===== src/rtl/demux_rr_dispatcher.sv =====
// +-----------------------------------------------------------------------+
// | demux_rr_dispatcher: one-entry holding stage that steers each word to |
// | one of N consumers, round-robin with stall skip or fixed destination. |
// | Revision: 1.0                                                         |
// +-----------------------------------------------------------------------+
`default_nettype none

module demux_rr_dispatcher #(
  parameter int N       = 8,
  parameter int SW      = $clog2(N),
  parameter int DW      = 8,
  parameter int TIMEOUT = 4,
  parameter int CW      = 16
) (
  input  logic          clk,
  input  logic          rst,
  input  logic          mode,
  input  logic [SW-1:0] dest,
  input  logic          in_valid,
  input  logic [DW-1:0] in_data,
  output logic          in_ready,
  output logic [N-1:0]  out_valid,
  input  logic [N-1:0]  out_ready,
  output logic [DW-1:0] out_data,
  output logic [SW-1:0] sel,
  output logic          dest_err,
  output logic [CW-1:0] tx_count,
  output logic [CW-1:0] skip_count
);

  localparam int            TW     = (TIMEOUT > 1) ? $clog2(TIMEOUT) : 1;
  localparam logic [SW:0]   N_EXT  = (SW+1)'(N);
  localparam logic [SW-1:0] LAST   = SW'(N-1);
  localparam logic [TW-1:0] T_LAST = TW'(TIMEOUT-1);

  typedef enum logic [0:0] {
    ST_IDLE = 1'b0,
    ST_HOLD = 1'b1
  } state_t;

  state_t        state_q, state_d;
  logic [SW-1:0] ptr_q, ptr_d;
  logic [SW-1:0] sel_q, sel_d;
  logic [DW-1:0] data_q, data_d;
  logic          held_mode_q, held_mode_d;
  logic [TW-1:0] timer_q, timer_d;
  logic          dest_err_q, dest_err_d;
  logic [CW-1:0] tx_q, tx_d;
  logic [CW-1:0] skip_q, skip_d;

  function automatic logic [SW-1:0] next_idx(input logic [SW-1:0] i);
    return (i == LAST) ? '0 : i + SW'(1);
  endfunction

  always_comb begin
    state_d     = state_q;
    ptr_d       = ptr_q;
    sel_d       = sel_q;
    data_d      = data_q;
    held_mode_d = held_mode_q;
    timer_d     = timer_q;
    dest_err_d  = 1'b0;
    tx_d        = tx_q;
    skip_d      = skip_q;
    if (state_q == ST_IDLE) begin
      if (in_valid) begin
        state_d     = ST_HOLD;
        data_d      = in_data;
        held_mode_d = mode;
        timer_d     = '0;
        if (!mode) begin
          sel_d = ptr_q;
        end else if ({1'b0, dest} < N_EXT) begin
          sel_d = dest;
        end else begin
          sel_d      = '0;
          dest_err_d = 1'b1;
        end
      end
    end else begin
      // A ready consumer always beats an expiring timer.
      if (out_ready[sel_q]) begin
        state_d = ST_IDLE;
        tx_d    = tx_q + CW'(1);
        if (!held_mode_q) ptr_d = next_idx(sel_q);
      end else if (!held_mode_q) begin
        if (timer_q == T_LAST) begin
          sel_d   = next_idx(sel_q);
          timer_d = '0;
          skip_d  = skip_q + CW'(1);
        end else begin
          timer_d = timer_q + TW'(1);
        end
      end
    end
  end

  always_ff @(posedge clk) begin
    if (rst) begin
      state_q     <= ST_IDLE;
      ptr_q       <= '0;
      sel_q       <= '0;
      data_q      <= '0;
      held_mode_q <= 1'b0;
      timer_q     <= '0;
      dest_err_q  <= 1'b0;
      tx_q        <= '0;
      skip_q      <= '0;
    end else begin
      state_q     <= state_d;
      ptr_q       <= ptr_d;
      sel_q       <= sel_d;
      data_q      <= data_d;
      held_mode_q <= held_mode_d;
      timer_q     <= timer_d;
      dest_err_q  <= dest_err_d;
      tx_q        <= tx_d;
      skip_q      <= skip_d;
    end
  end

  assign in_ready   = (state_q == ST_IDLE);
  assign out_valid  = (state_q == ST_HOLD) ? (N'(1) << sel_q) : '0;
  assign out_data   = data_q;
  assign sel        = sel_q;
  assign dest_err   = dest_err_q;
  assign tx_count   = tx_q;
  assign skip_count = skip_q;

endmodule

`default_nettype wire


===== config.mk =====
export PLATFORM = asap7
export DESIGN_NAME = demux_rr_dispatcher
export DESIGN_NICKNAME = d
export VERILOG_FILES = /design/src/rtl/demux_rr_dispatcher.sv
export SDC_FILE = /design/constraint.sdc
export NUM_CORES = 1
export LEC_CHECK = 0
export ABC_AREA = 0
export BUFFER_PORTS_ARGS = -buffer_cell BUFx2_ASAP7_75t_R
export CAP_MARGIN = 20
export CELL_PAD_IN_SITES_DETAIL_PLACEMENT = 0
export CELL_PAD_IN_SITES_GLOBAL_PLACEMENT = 2
export CORE_MARGIN = 1.5
export CORE_UTILIZATION = 35
export CORNER = TC
export DETAILED_ROUTE_END_ITERATION = 10
export PLACE_DENSITY_LB_ADDON = 0.1
export SETUP_SLACK_MARGIN = 10.0
export SYNTH_ARGS = -nofsm -noshare
export SYNTH_HDL_FRONTEND = slang
export SYNTH_SLANG_ARGS = --single-unit

===== constraint.sdc =====
# times in ps, capacitances in fF
create_clock -name clk -period 860 [get_ports clk]
set_clock_uncertainty 15 [all_clocks]
set_input_delay 86 -clock clk [delete_from_list [all_inputs] [get_ports clk]]
set_output_delay 86 -clock clk [all_outputs]
set_load 0.5 [all_outputs]

==> impl_results.md, run 1 <==
* Status: finished, final reports clean
* Synth warn at 1
* Largest net degree at the start of global routing at 33
* Hold buffers post-CTS at 0
* Root buf cell: BUFx2
* GRT overflow at 0
* Drt wl/cell at 1.83 µm
* FMAX at 2420 MHz
* Starting density of the core at 36.2%
* Adder-cell share of the synthesized area at 0%
* Syn Inst Count at 323
* Post-CTS Setup Repair Bufs at 0
* Share of post-route cells with drive strength above 1 at 38.2%
* Routed Antenna Nets at 0
* Die Area at 185 µm²
* Slew Viols, Final at 0
* Register bit total from synthesis at 50
* First-pass GRT wire length at 1340 µm
* Cell area power density at 2720 mW/mm²
* Final Cycle Share at 48.1%
* Core box area at 109 µm²
* Maxcap violations at 0
* Worst-path clk slew at 45 ps
* Die W at 13.6 µm
* Gpl congestion at 0.524
* # nets final at 410
* Simple-gate share of the synthesized area at 26.1%
* ANT cells at 0
* Via count at 3000
* Cell type with the largest total area after synthesis: DFFHQNx1
* Drt via density at 6.48
* Crit Path Class: reg2reg
* Layout area overhead at 17.4%
* Initial drt markers at 72
* Final core occ at 42.5%
* Clock Latency Late Sink at 57 ps
* Clock Path Buffers at 2
* Remaining DRCs at 0
* Crit path DAT at 440 ps
* Mapped Nets at 346
* I/O Buffers at 74
* Top cell type's share of synthesized area at 37.1%
* CTS Buf Count at 5
* RSZ-0062 raised after global routing: no
* CTS Sinks at 50
* WL final at 849 µm
* Synth unique cells at 29
* Final setup viols at 0
* Post-Syn Area at 39.3 µm²
* Setup TNS Final at 0 ps
* TritonCTS clock tree: built
* CP max FO at 22
* Sequential area share after synthesis at 37.1%
* Post-layout min period at 414 ps
* Final hold vios at 0
* DP HPWL at 633 µm
* Synth top area cells: DFFHQNx1 (37%), OA211x2 (8.0%), OAI21x1 (6.2%)
* Worst Tran Pin Value at 188 ps
* Die height at 13.6 µm
* CTS H-tree depth at 2
* Worst min path class: in2reg
* Worst setup EP type: flop
* Peak VDD IR at 0.000866 V
* Vias in the first global route at 2826
* Worst EP required at 886 ps
* First-pass DRT Iterations at 4
* Slew headroom at 41.4%
* Gr usage total at 5.57%
* Row count at 38
* Avg Cell Area, Syn at 0.122 µm²
* Combinational family with the most area after synthesis: simple AND/OR/NAND/NOR gates
* Top Ports at 76
* Leakage at 41.9 nW
* Compound-Gate Fraction of Synth Area at 25.3%
* Gates resized, CTS repair at 0
* Xor and xnor area share after synthesis at 2.04%
* Startpoint types: flop
## path summary, 6_finish.rpt
| kind | cells past startpoint | from | end | slack, ps |
|---|---|---|---|---|
| max | 6 | sel[0]$_SDFFE_PP0P_ | tx_count[13]$_SDFFE_PP0P_ | 446 |
| min | 2 | rst | tx_count[13]$_SDFFE_PP0P_ | 35 |
| max reg2reg | 6 | sel[0]$_SDFFE_PP0P_ | tx_count[13]$_SDFFE_PP0P_ | 446 |
| min reg2reg | 1 | tx_count[14]$_SDFFE_PP0P_ | tx_count[14]$_SDFFE_PP0P_ | 41 |
## state kept, by name, indices dropped and copies added, names as in the netlist
name         flops
tx_count        16
skip_count      16
state_q          1
timer_q          2
out_data         8
ptr_q            3
sel              3
held_mode_q      1
## cell families (layout without fill, tap and decap cells)
group,after synthesis,after routing
AOI/OAI and AO/OA,85,85
DFF,50,50
and+or+nand+nor,112,112
buffers and inverters,70,134
xor gates and xnor gates,5,5
other,1,1
## per-stage QoR
stage               hold slack, ps  instances  setup WS [ps]  power (mW)  area [µm²]
finish                        34.6        463            446       0.126        46.2
global route                  32.4        463            433       0.130        46.2
CTS                           34.5        463            447       0.127        46.2
detailed placement            43.2        456            451      0.0984        45.6
global placement              41.2        456            456      0.0985        45.6
floorplan                     39.4        323            516      0.0935        39.3
## cells in the mapped netlist (all sizes together)
library cell / number
INV: 52
DFFHQN: 50
OA211: 27
AND3: 23
OAI21: 21
BUF: 18
OR3: 17
NAND2: 16
AO21: 15
NOR2: 14
OR2: 12
AND2: 9
OR4: 9
OA21: 8
AOI21: 7
OR5: 5
AND4: 4
XNOR2: 4
AO31: 3
AND5: 2
AOI211: 2
AO32: 1
NOR3: 1
OA31: 1
TIELO: 1
XOR2: 1
## area by class of cell
type | count | area [µm²]
Multi-Input combinational cell | 202 | 21.0
Clock buffer | 6 | 0.481
Fill cell | 604 | 62.4
Inverter | 52 | 2.29
Clock inverter | 1 | 0.0729
Tap cell | 76 | 2.22
Timing Repair Buffer | 75 | 5.48
Sequential cell | 50 | 14.6
Tie cell | 1 | 0.0437
## critical path: stages (launching register included)
cell and delay, ps:
DFFHQNx1 102, NOR2x1 47, AND3x1 33, OR3x1 36, OR3x1 96, OR3x1 53
AOI21x1 13
## routing by layer
layer,up-vias,global-route usage (%),wire length (µm)
M7,-,0,0
M6,0,0,0
M5,0,1.65,35
M4,47,2.24,56
M3,146,11.2,413
M2,1576,12.0,343
M1,1231,-,-
## cells in the final DEF, fill, tap and decap left out, types with 2 or more instances in the layout
master	netlist	routed
NOR2x1	14	14
AO31x2	3	3
OR2x2	12	12
AND2x2	9	9
XNOR2x2	4	4
AND3x1	23	23
AND5x1	2	2
OR3x1	17	17
AO21x1	15	15
DFFHQNx1	50	50
AOI211x1	2	2
OA211x2	27	27
OA21x2	8	8
BUFx2	15	79
AND4x1	4	4
AOI21x1	7	7
OAI21x1	21	21
NAND2x1	16	16
OR5x1	5	5
INVx1	51	51
OR4x1	9	9
## power by group
part | switching [mW] | internal [mW] | leakage, nW
clock | 0.0220 | 0.00861 | 0.554
sequential | 0.00360 | 0.0713 | 11.0
combinational | 0.0100 | 0.0101 | 30.3
Power figures use the tool's default switching activity.
==> run 2: changes to the inputs <==
--- a/config.mk
+++ b/config.mk
@@ -11,7 +11,7 @@
 export CELL_PAD_IN_SITES_DETAIL_PLACEMENT = 0
 export CELL_PAD_IN_SITES_GLOBAL_PLACEMENT = 2
 export CORE_MARGIN = 1.5
-export CORE_UTILIZATION = 35
+export CORE_UTILIZATION = 34
 export CORNER = TC
 export DETAILED_ROUTE_END_ITERATION = 10
 export PLACE_DENSITY_LB_ADDON = 0.1
==> constraint.sdc (replaced) <==
# times in ps, capacitances in fF
create_clock -name clk -period 419 [get_ports clk]
set_clock_uncertainty 15 [all_clocks]
set_input_delay 41.9 -clock clk [delete_from_list [all_inputs] [get_ports clk]]
set_output_delay 41.9 -clock clk [all_outputs]
set_load 0.5 [all_outputs]
==> run 2 against run 1 <==
Compared with the run above:
- via count barely moved
- wire length did not move
- core utilization rose by 0.18 points
- flip-flop and latch count did not move
- clock power is 140% higher
- clock-buffer cell count did not move
- design area is 4.1% higher
- register-to-register slack got worse by 400 ps
- power up 120%
- worst setup slack worse by 400 ps
- die area up 2.3%
- worst hold slack got worse by 28 ps
- critical endpoint is now tx_count[8]$_SDFFE_PP0P_
- largest power group unchanged
==> impl_results.md, run 2 (same netlist as run 1, synthesis figures left out) <==
* Worst R2R End: tx_count[8]$_SDFFE_PP0P_ (was tx_count[13]$_SDFFE_PP0P_)
* Worst Tran Pin Value at 121 ps (was 188 ps)
* M2 Routed Length at 347 µm (was 343 µm)
* GRT overflow at 0 (unchanged)
* Peak VDD IR at 0.00239 V (was 0.000866 V)
* First element of the critical path: sel[0]$_SDFFE_PP0P_ (unchanged)
* Row count at 39 (was 38)
* Final hold slack at 6.27 ps (was 34.6 ps)
* TritonCTS clock tree: built (unchanged)
* Die height at 13.8 µm (was 13.6 µm)
* ANT cells at 0 (unchanged)
* Placed insts at 469 (was 456)
* I/O Buffers at 74 (unchanged)
* Gpl congestion at 0.507 (was 0.524)
* Top Ports at 76 (unchanged)
* First-pass DRT Iterations at 3 (was 4)
* Switching share of power at 27.3% (was 28.3%)
* WL final at 849 µm (unchanged)
* M4 wire len at 54 µm (was 56 µm)
* Worst-path clk slew at 29 ps (was 45 ps)
* Drt wl/cell at 1.75 µm (was 1.83 µm)
* Clock Power Share at 26.8% (was 24.4%)
* Crit path DAT at 407 ps (was 440 ps)
* # nets final at 431 (was 410)
* Post-layout min period at 374 ps (was 414 ps)
* Worst EP required at 452 ps (was 886 ps)
* Worst min path class: in2reg (unchanged)
* Design area at 48.1 µm² (was 46.2 µm²)
* Status: finished, final reports clean (unchanged)
* Most common cell after layout, fill and taps aside: BUFx2 (unchanged)
* Pwr Total at 0.272 mW (was 0.126 mW)
* Root buf cell: BUFx4 (was BUFx2)
* Slew headroom at 62.2% (was 41.4%)
* Setup ws final at 45.0 ps (was 446 ps)
* Routed length on M3 at 408 µm (was 413 µm)
* Final core occ at 42.7% (was 42.5%)
* Die Area at 189 µm² (was 185 µm²)
* Via count at 2998 (was 3000)
* Comb pwr share at 17.2% (was 16.0%)
* First-pass GRT wire length at 1390 µm (was 1340 µm)
* RSZ-0062 raised after global routing: no (unchanged)
* Sw power at 0.0744 mW (was 0.0356 mW)
* Routed Antenna Nets at 0 (unchanged)
* Core box area at 113 µm² (was 109 µm²)
* Startpoint types: flop (unchanged)
* Reg2Reg Launch Point: sel[0]$_SDFFE_PP0P_ (unchanged)
* Remaining DRCs at 0 (unchanged)
* Cell area power density at 5670 mW/mm² (was 2720 mW/mm²)
* Die W at 13.8 µm (was 13.6 µm)
* Area post-placement at 46.6 µm² (was 45.6 µm²)
* DP HPWL at 652 µm (was 633 µm)
* Hold depth at 3 (was 2)
* Cells on worst reg2reg path at 7 (was 6)
* Maxcap violations at 0 (unchanged)
* Vias in the first global route at 2893 (was 2826)
* # fillers at 632 (was 604)
* P_int at 0.198 mW (was 0.0901 mW)
* Setup TNS Final at 0 ps (unchanged)
* Final setup viols at 0 (unchanged)
* Initial drt markers at 26 (was 72)
* Leakage at 44.6 nW (was 41.9 nW)
* Worst setup EP type: flop (unchanged)
* Finished Layout Cells at 486 (was 463)
* Share of post-route cells with drive strength above 1 at 41.4% (was 38.2%)
* Crit Path Class: reg2reg (unchanged)
* Flop pwr share at 56.0% (was 59.6%)
* Drt via density at 6.17 (was 6.48)
* FMAX at 2670 MHz (was 2420 MHz)
* Most frequent cells in the layout: BUFx2 (84), INVx1 (51), DFFHQNx1 (50) (was BUFx2 (79), INVx1 (51), DFFHQNx1 (50))
* Gr usage total at 5.56% (was 5.57%)
* Gates resized, CTS repair at 0 (unchanged)
* Setup WS pre-CTS at 43.8 ps (was 451 ps)
* Slew Viols, Final at 0 (unchanged)
* Clock Latency Late Sink at 61 ps (was 57 ps)
* CTS Sinks at 50 (unchanged)
* Starting density of the core at 34.9% (was 36.2%)
* CP max FO at 10 (was 22)
* Largest net degree at the start of global routing at 22 (was 33)
* CP Capture Point: tx_count[8]$_SDFFE_PP0P_ (was tx_count[13]$_SDFFE_PP0P_)
* R2R setup slack at 45 ps (was 446 ps)
* Final hold vios at 0 (unchanged)
* Final Cycle Share at 89.3% (was 48.1%)
* CTS H-tree depth at 2 (unchanged)
* Clock Path Buffers at 2 (unchanged)
* Layout area overhead at 22.2% (was 17.4%)
* CTS Buf Count at 5 (unchanged)
==> run 2: changes by cell type in the layout (fill, tap and decap cells not counted) <==
cell,before,now
BUFx4,0,5
BUFx3,1,12
BUFx2,79,84
==> run 2: worst min path at each step <==
stage,startpoint,endpoint,slack (ps)
5_1_grt,mode,held_mode_q$_SDFFE_PP0P_,4
4_1_cts,mode,held_mode_q$_SDFFE_PP0P_,5
2_1_floorplan,tx_count[14]$_SDFFE_PP0P_,tx_count[14]$_SDFFE_PP0P_,39
3_3_place_gp,tx_count[14]$_SDFFE_PP0P_,tx_count[14]$_SDFFE_PP0P_,41
3_5_place_dp,tx_count[14]$_SDFFE_PP0P_,tx_count[14]$_SDFFE_PP0P_,43
6_report,rst,tx_count[13]$_SDFFE_PP0P_,6
==> run 2: what timing repair did <==
action                                  in CTS  in global routing
setup buffers                                0                  0
hold buffers                                10                  0
endpoints found under the setup margin       0                  0
endpoints found under the hold margin       11                  0
==> run 2: critical path: stages (launching register included) <==
cell and delay [ps]:
DFFHQNx1 82, AND2x2 35, OA211x2 40, OR3x1 34, OR5x1 78, BUFx3 38, OAI21x1 12, AND3x1 25
==> run 2: area by class of cell <==
cell class | count | area [µm²] | share of cell area [%]
multi-input cells | 202 | 21.0 | 43.7
flip-flops and latches | 50 | 14.6 | 30.3
repair buffers | 96 | 7.17 | 14.9
inverters | 52 | 2.29 | 4.76
well taps | 78 | 2.27 | 4.73
clock buffers | 6 | 0.627 | 1.30
clock inverters | 1 | 0.0729 | 0.152
tie cells | 1 | 0.0437 | 0.0910
==> run 2: power groups by stage <==
stage / Sequential (mW) / Combinational, mW / Clock (mW)
final: 0.152 / 0.0468 / 0.0731
after global routing: 0.153 / 0.0496 / 0.0800
after CTS: 0.153 / 0.0474 / 0.0762
after detailed placement: 0.159 / 0.0456 / 0
after global placement: 0.159 / 0.0457 / 0
after floorplan: 0.157 / 0.0349 / 0
==> run 2: routing by layer <==
| metal | vias up | share of wire, % | GRT usage, % |
|---|---|---|---|
| M5 | 0 | 4.6 | 2.00 |
| M2 | 1554 | 41 | 12.0 |
| M1 | 1273 | - | - |
| M7 | - | 0 | 0 |
| M3 | 123 | 48 | 10.6 |
| M4 | 48 | 6.4 | 2.61 |
| M6 | 0 | 0 | 0 |
==> run 3: changes to the inputs <==
--- a/config.mk
+++ b/config.mk
@@ -11,7 +11,7 @@
 export CELL_PAD_IN_SITES_DETAIL_PLACEMENT = 0
 export CELL_PAD_IN_SITES_GLOBAL_PLACEMENT = 2
 export CORE_MARGIN = 1.5
-export CORE_UTILIZATION = 34
+export CORE_UTILIZATION = 30
 export CORNER = TC
 export DETAILED_ROUTE_END_ITERATION = 10
 export PLACE_DENSITY_LB_ADDON = 0.1
==> constraint.sdc (replaced) <==
# times in ps, capacitances in fF
create_clock -name clk -period 300 [get_ports clk]
set_clock_uncertainty 15 [all_clocks]
set_input_delay 30 -clock clk [delete_from_list [all_inputs] [get_ports clk]]
set_output_delay 30 -clock clk [all_outputs]
set_load 0.5 [all_outputs]
==> run 3 against run 2 <==
Compared with the run above:
- the flow now finishes with violations (setup timing)
- wire length rose by 14%
- die area up 10%
- largest cell class unchanged
- design area grew 15%
- largest power group unchanged
- critical path type unchanged
- flip-flop and latch count unchanged
- first-iteration DRC count rose by 42%
- core utilization rose by 1.3 points
- power up 57%
- highest routed layer unchanged
- global-route usage is 0.097 points higher
- sequential share of layout area decreased by 4.1 points
- via count up 13%
==> impl_results.md, run 3 (same netlist as run 1, synthesis figures left out) <==
* CP max FO at 6 (was 10)
* Initial drt markers at 37 (was 26)
* First-pass DRT Iterations at 2 (was 3)
* Die Area at 209 µm² (was 189 µm²)
* WL final at 966 µm (was 849 µm)
* DP HPWL at 719 µm (was 652 µm)
* Largest stage delay on the critical path at 67 ps (was 82 ps)
* Vias in the first global route at 3268 (was 2893)
* TritonCTS clock tree: built (unchanged)
* Pwr Total at 0.428 mW (was 0.272 mW)
* Final Cycle Share at 110% (was 89.3%)
* Drt via density at 6.03 (was 6.17)
* Via count at 3381 (was 2998)
* CTS Sinks at 50 (unchanged)
* Crit-path leading delay family: simple AND/OR/NAND/NOR gates (unchanged)
* Slew Viols, Final at 0 (unchanged)
* Hold depth at 3 (unchanged)
* Crit path cell chain: AND2x2 -> OA211x2 -> OR3x1 -> OR5x1 -> BUFx3 -> XNOR2x2 -> AND2x2 (was AND2x2 -> OA211x2 -> OR3x1 -> OR5x1 -> BUFx3 -> OAI21x1 -> AND3x1)
* Cell area power density at 7720 mW/mm² (was 5670 mW/mm²)
* CTS H-tree depth at 2 (unchanged)
* Final hold slack at 3.77 ps (was 6.27 ps)
* Maxcap violations at 0 (unchanged)
* Leakage at 58.9 nW (was 44.6 nW)
* Cells on worst reg2reg path at 7 (unchanged)
* CP Depth at 7 (unchanged)
* Peak VDD IR at 0.00236 V (was 0.00239 V)
* Area post-placement at 50.3 µm² (was 46.6 µm²)
* Worst min path class: in2reg (unchanged)
* CTS Buf Count at 5 (unchanged)
* Die W at 14.4 µm (was 13.8 µm)
* Die height at 14.4 µm (was 13.8 µm)
* Startpoint types: flop (unchanged)
* Design area at 55.5 µm² (was 48.1 µm²)
* Most frequent cells in the layout: BUFx2 (94), BUFx3 (60), INVx1 (50), DFFHQNx1 (50), OA211x2 (27) (was BUFx2 (84), INVx1 (51), DFFHQNx1 (50))
* Critical path's slowest cell: DFFHQNx1 (unchanged)
* Routed Antenna Nets at 0 (unchanged)
* Worst Tran Pin Value at 92.9 ps (was 121 ps)
* Core box area at 126 µm² (was 113 µm²)
* Largest net degree at the start of global routing at 24 (was 22)
* Most common cell after layout, fill and taps aside: BUFx2 (unchanged)
* Remaining DRCs at 0 (unchanged)
* Worst setup EP type: flop (unchanged)
* Post-layout min period at 329 ps (was 374 ps)
* Root buf cell: BUFx4 (unchanged)
* FMAX at 3040 MHz (was 2670 MHz)
* Failing checks: setup timing
* Drt wl/cell at 1.72 µm (was 1.75 µm)
* I/O Buffers at 74 (unchanged)
* Layout area overhead at 41.1% (was 22.2%)
* Gr usage total at 5.66% (was 5.56%)
* Crit path DAT at 362 ps (was 407 ps)
* Worst EP required at 334 ps (was 452 ps)
* # fillers at 701 (was 632)
* Crit Path Class: reg2reg (unchanged)
* Most common cell on crit path: AND2x2
* Starting density of the core at 31.2% (was 34.9%)
* Status: finished with violations (was finished, final reports clean)
* RSZ-0062 raised after global routing: yes (was no)
* GRT overflow at 0 (unchanged)
* First-pass GRT wire length at 1550 µm (was 1390 µm)
* Bufs and invs on worst path at 1 (unchanged)
* ANT cells at 0 (unchanged)
* Slew headroom at 71.0% (was 62.2%)
* Clock Latency Late Sink at 59 ps (was 61 ps)
* Share of post-route cells with drive strength above 1 at 51.6% (was 41.4%)
* # nets final at 501 (was 431)
* Setup ws final at -28.7 ps (was 45.0 ps)
* Worst-path clk slew at 27 ps (was 29 ps)
* Final setup viols at 40 (was 0)
* Row count at 41 (was 39)
* Top Ports at 76 (unchanged)
* Final hold vios at 0 (unchanged)
* Clock Path Buffers at 2 (unchanged)
* Gpl congestion at 0.522 (was 0.507)
## run 3: timing repair
action | in CTS | in global routing
setup endpoints to repair | 44 | 45
cloned | 3 | 0
pin swaps | 20 | 29
setup buffers | 8 | 12
resized for setup | 15 | 2
endpoints found under the hold margin | 16 | 0
hold buffers | 20 | 0
## run 3: routing by layer
metal | track usage, % | vias to the layer above | wire (µm) | part of all wire [%]
M1 | - | 1415 | - | -
M6 | 0 | 0 | 0 | 0
M2 | 12.3 | 1784 | 396 | 41
M4 | 2.16 | 46 | 62 | 6.4
M3 | 11.2 | 136 | 469 | 49
M7 | 0 | - | 0 | 0
M5 | 1.95 | 0 | 37 | 3.8
## run 3: where the power goes
part / switching (mW) / internal [mW] / leakage [nW] / total (mW)
combinational: 0.0416 / 0.0532 / 46.5 / 0.0949
clock: 0.0644 / 0.0596 / 1.29 / 0.124
sequential: 0.00446 / 0.205 / 11.0 / 0.209
## run 3: cell type report
cell class / count / area, µm² / area share (%)
inverter: 52 / 2.32 / 4.18
tie: 1 / 0.0437 / 0.0788
timing repair buffer: 165 / 13.7 / 24.7
clock buffer: 7 / 0.919 / 1.66
sequential: 50 / 14.6 / 26.3
clock inverter: 1 / 0.0729 / 0.131
tap: 82 / 2.39 / 4.31
multi-input combinational: 203 / 21.5 / 38.7
## run 3: metrics by stage
step / setup TNS (ps) / std cells / setup WS (ps) / util, %
3_3_place_gp: -628 / 510 / -31.7 / 39.9
6_report: -635 / 561 / -28.7 / 44.0
4_1_cts: -636 / 549 / -27.6 / 43.1
2_1_floorplan: -413 / 323 / -38.3 / -
3_5_place_dp: -644 / 510 / -34.1 / 39.9
5_1_grt: -969 / 561 / -35.2 / 44.0
## run 3: tightest hold or removal path, stage by stage
cell and delay [ps]:
BUFx2 15, BUFx2 19, OA211x2 30
## run 3: final timing paths
path                              from                         to  slack, ps
max                sel[2]$_SDFFE_PP0P_   tx_count[6]$_SDFFE_PP0P_        -29
min                           in_valid         state_q$_SDFF_PP0_          4
max reg2reg        sel[2]$_SDFFE_PP0P_   tx_count[6]$_SDFFE_PP0P_        -29
min reg2reg  tx_count[14]$_SDFFE_PP0P_  tx_count[14]$_SDFFE_PP0P_         41
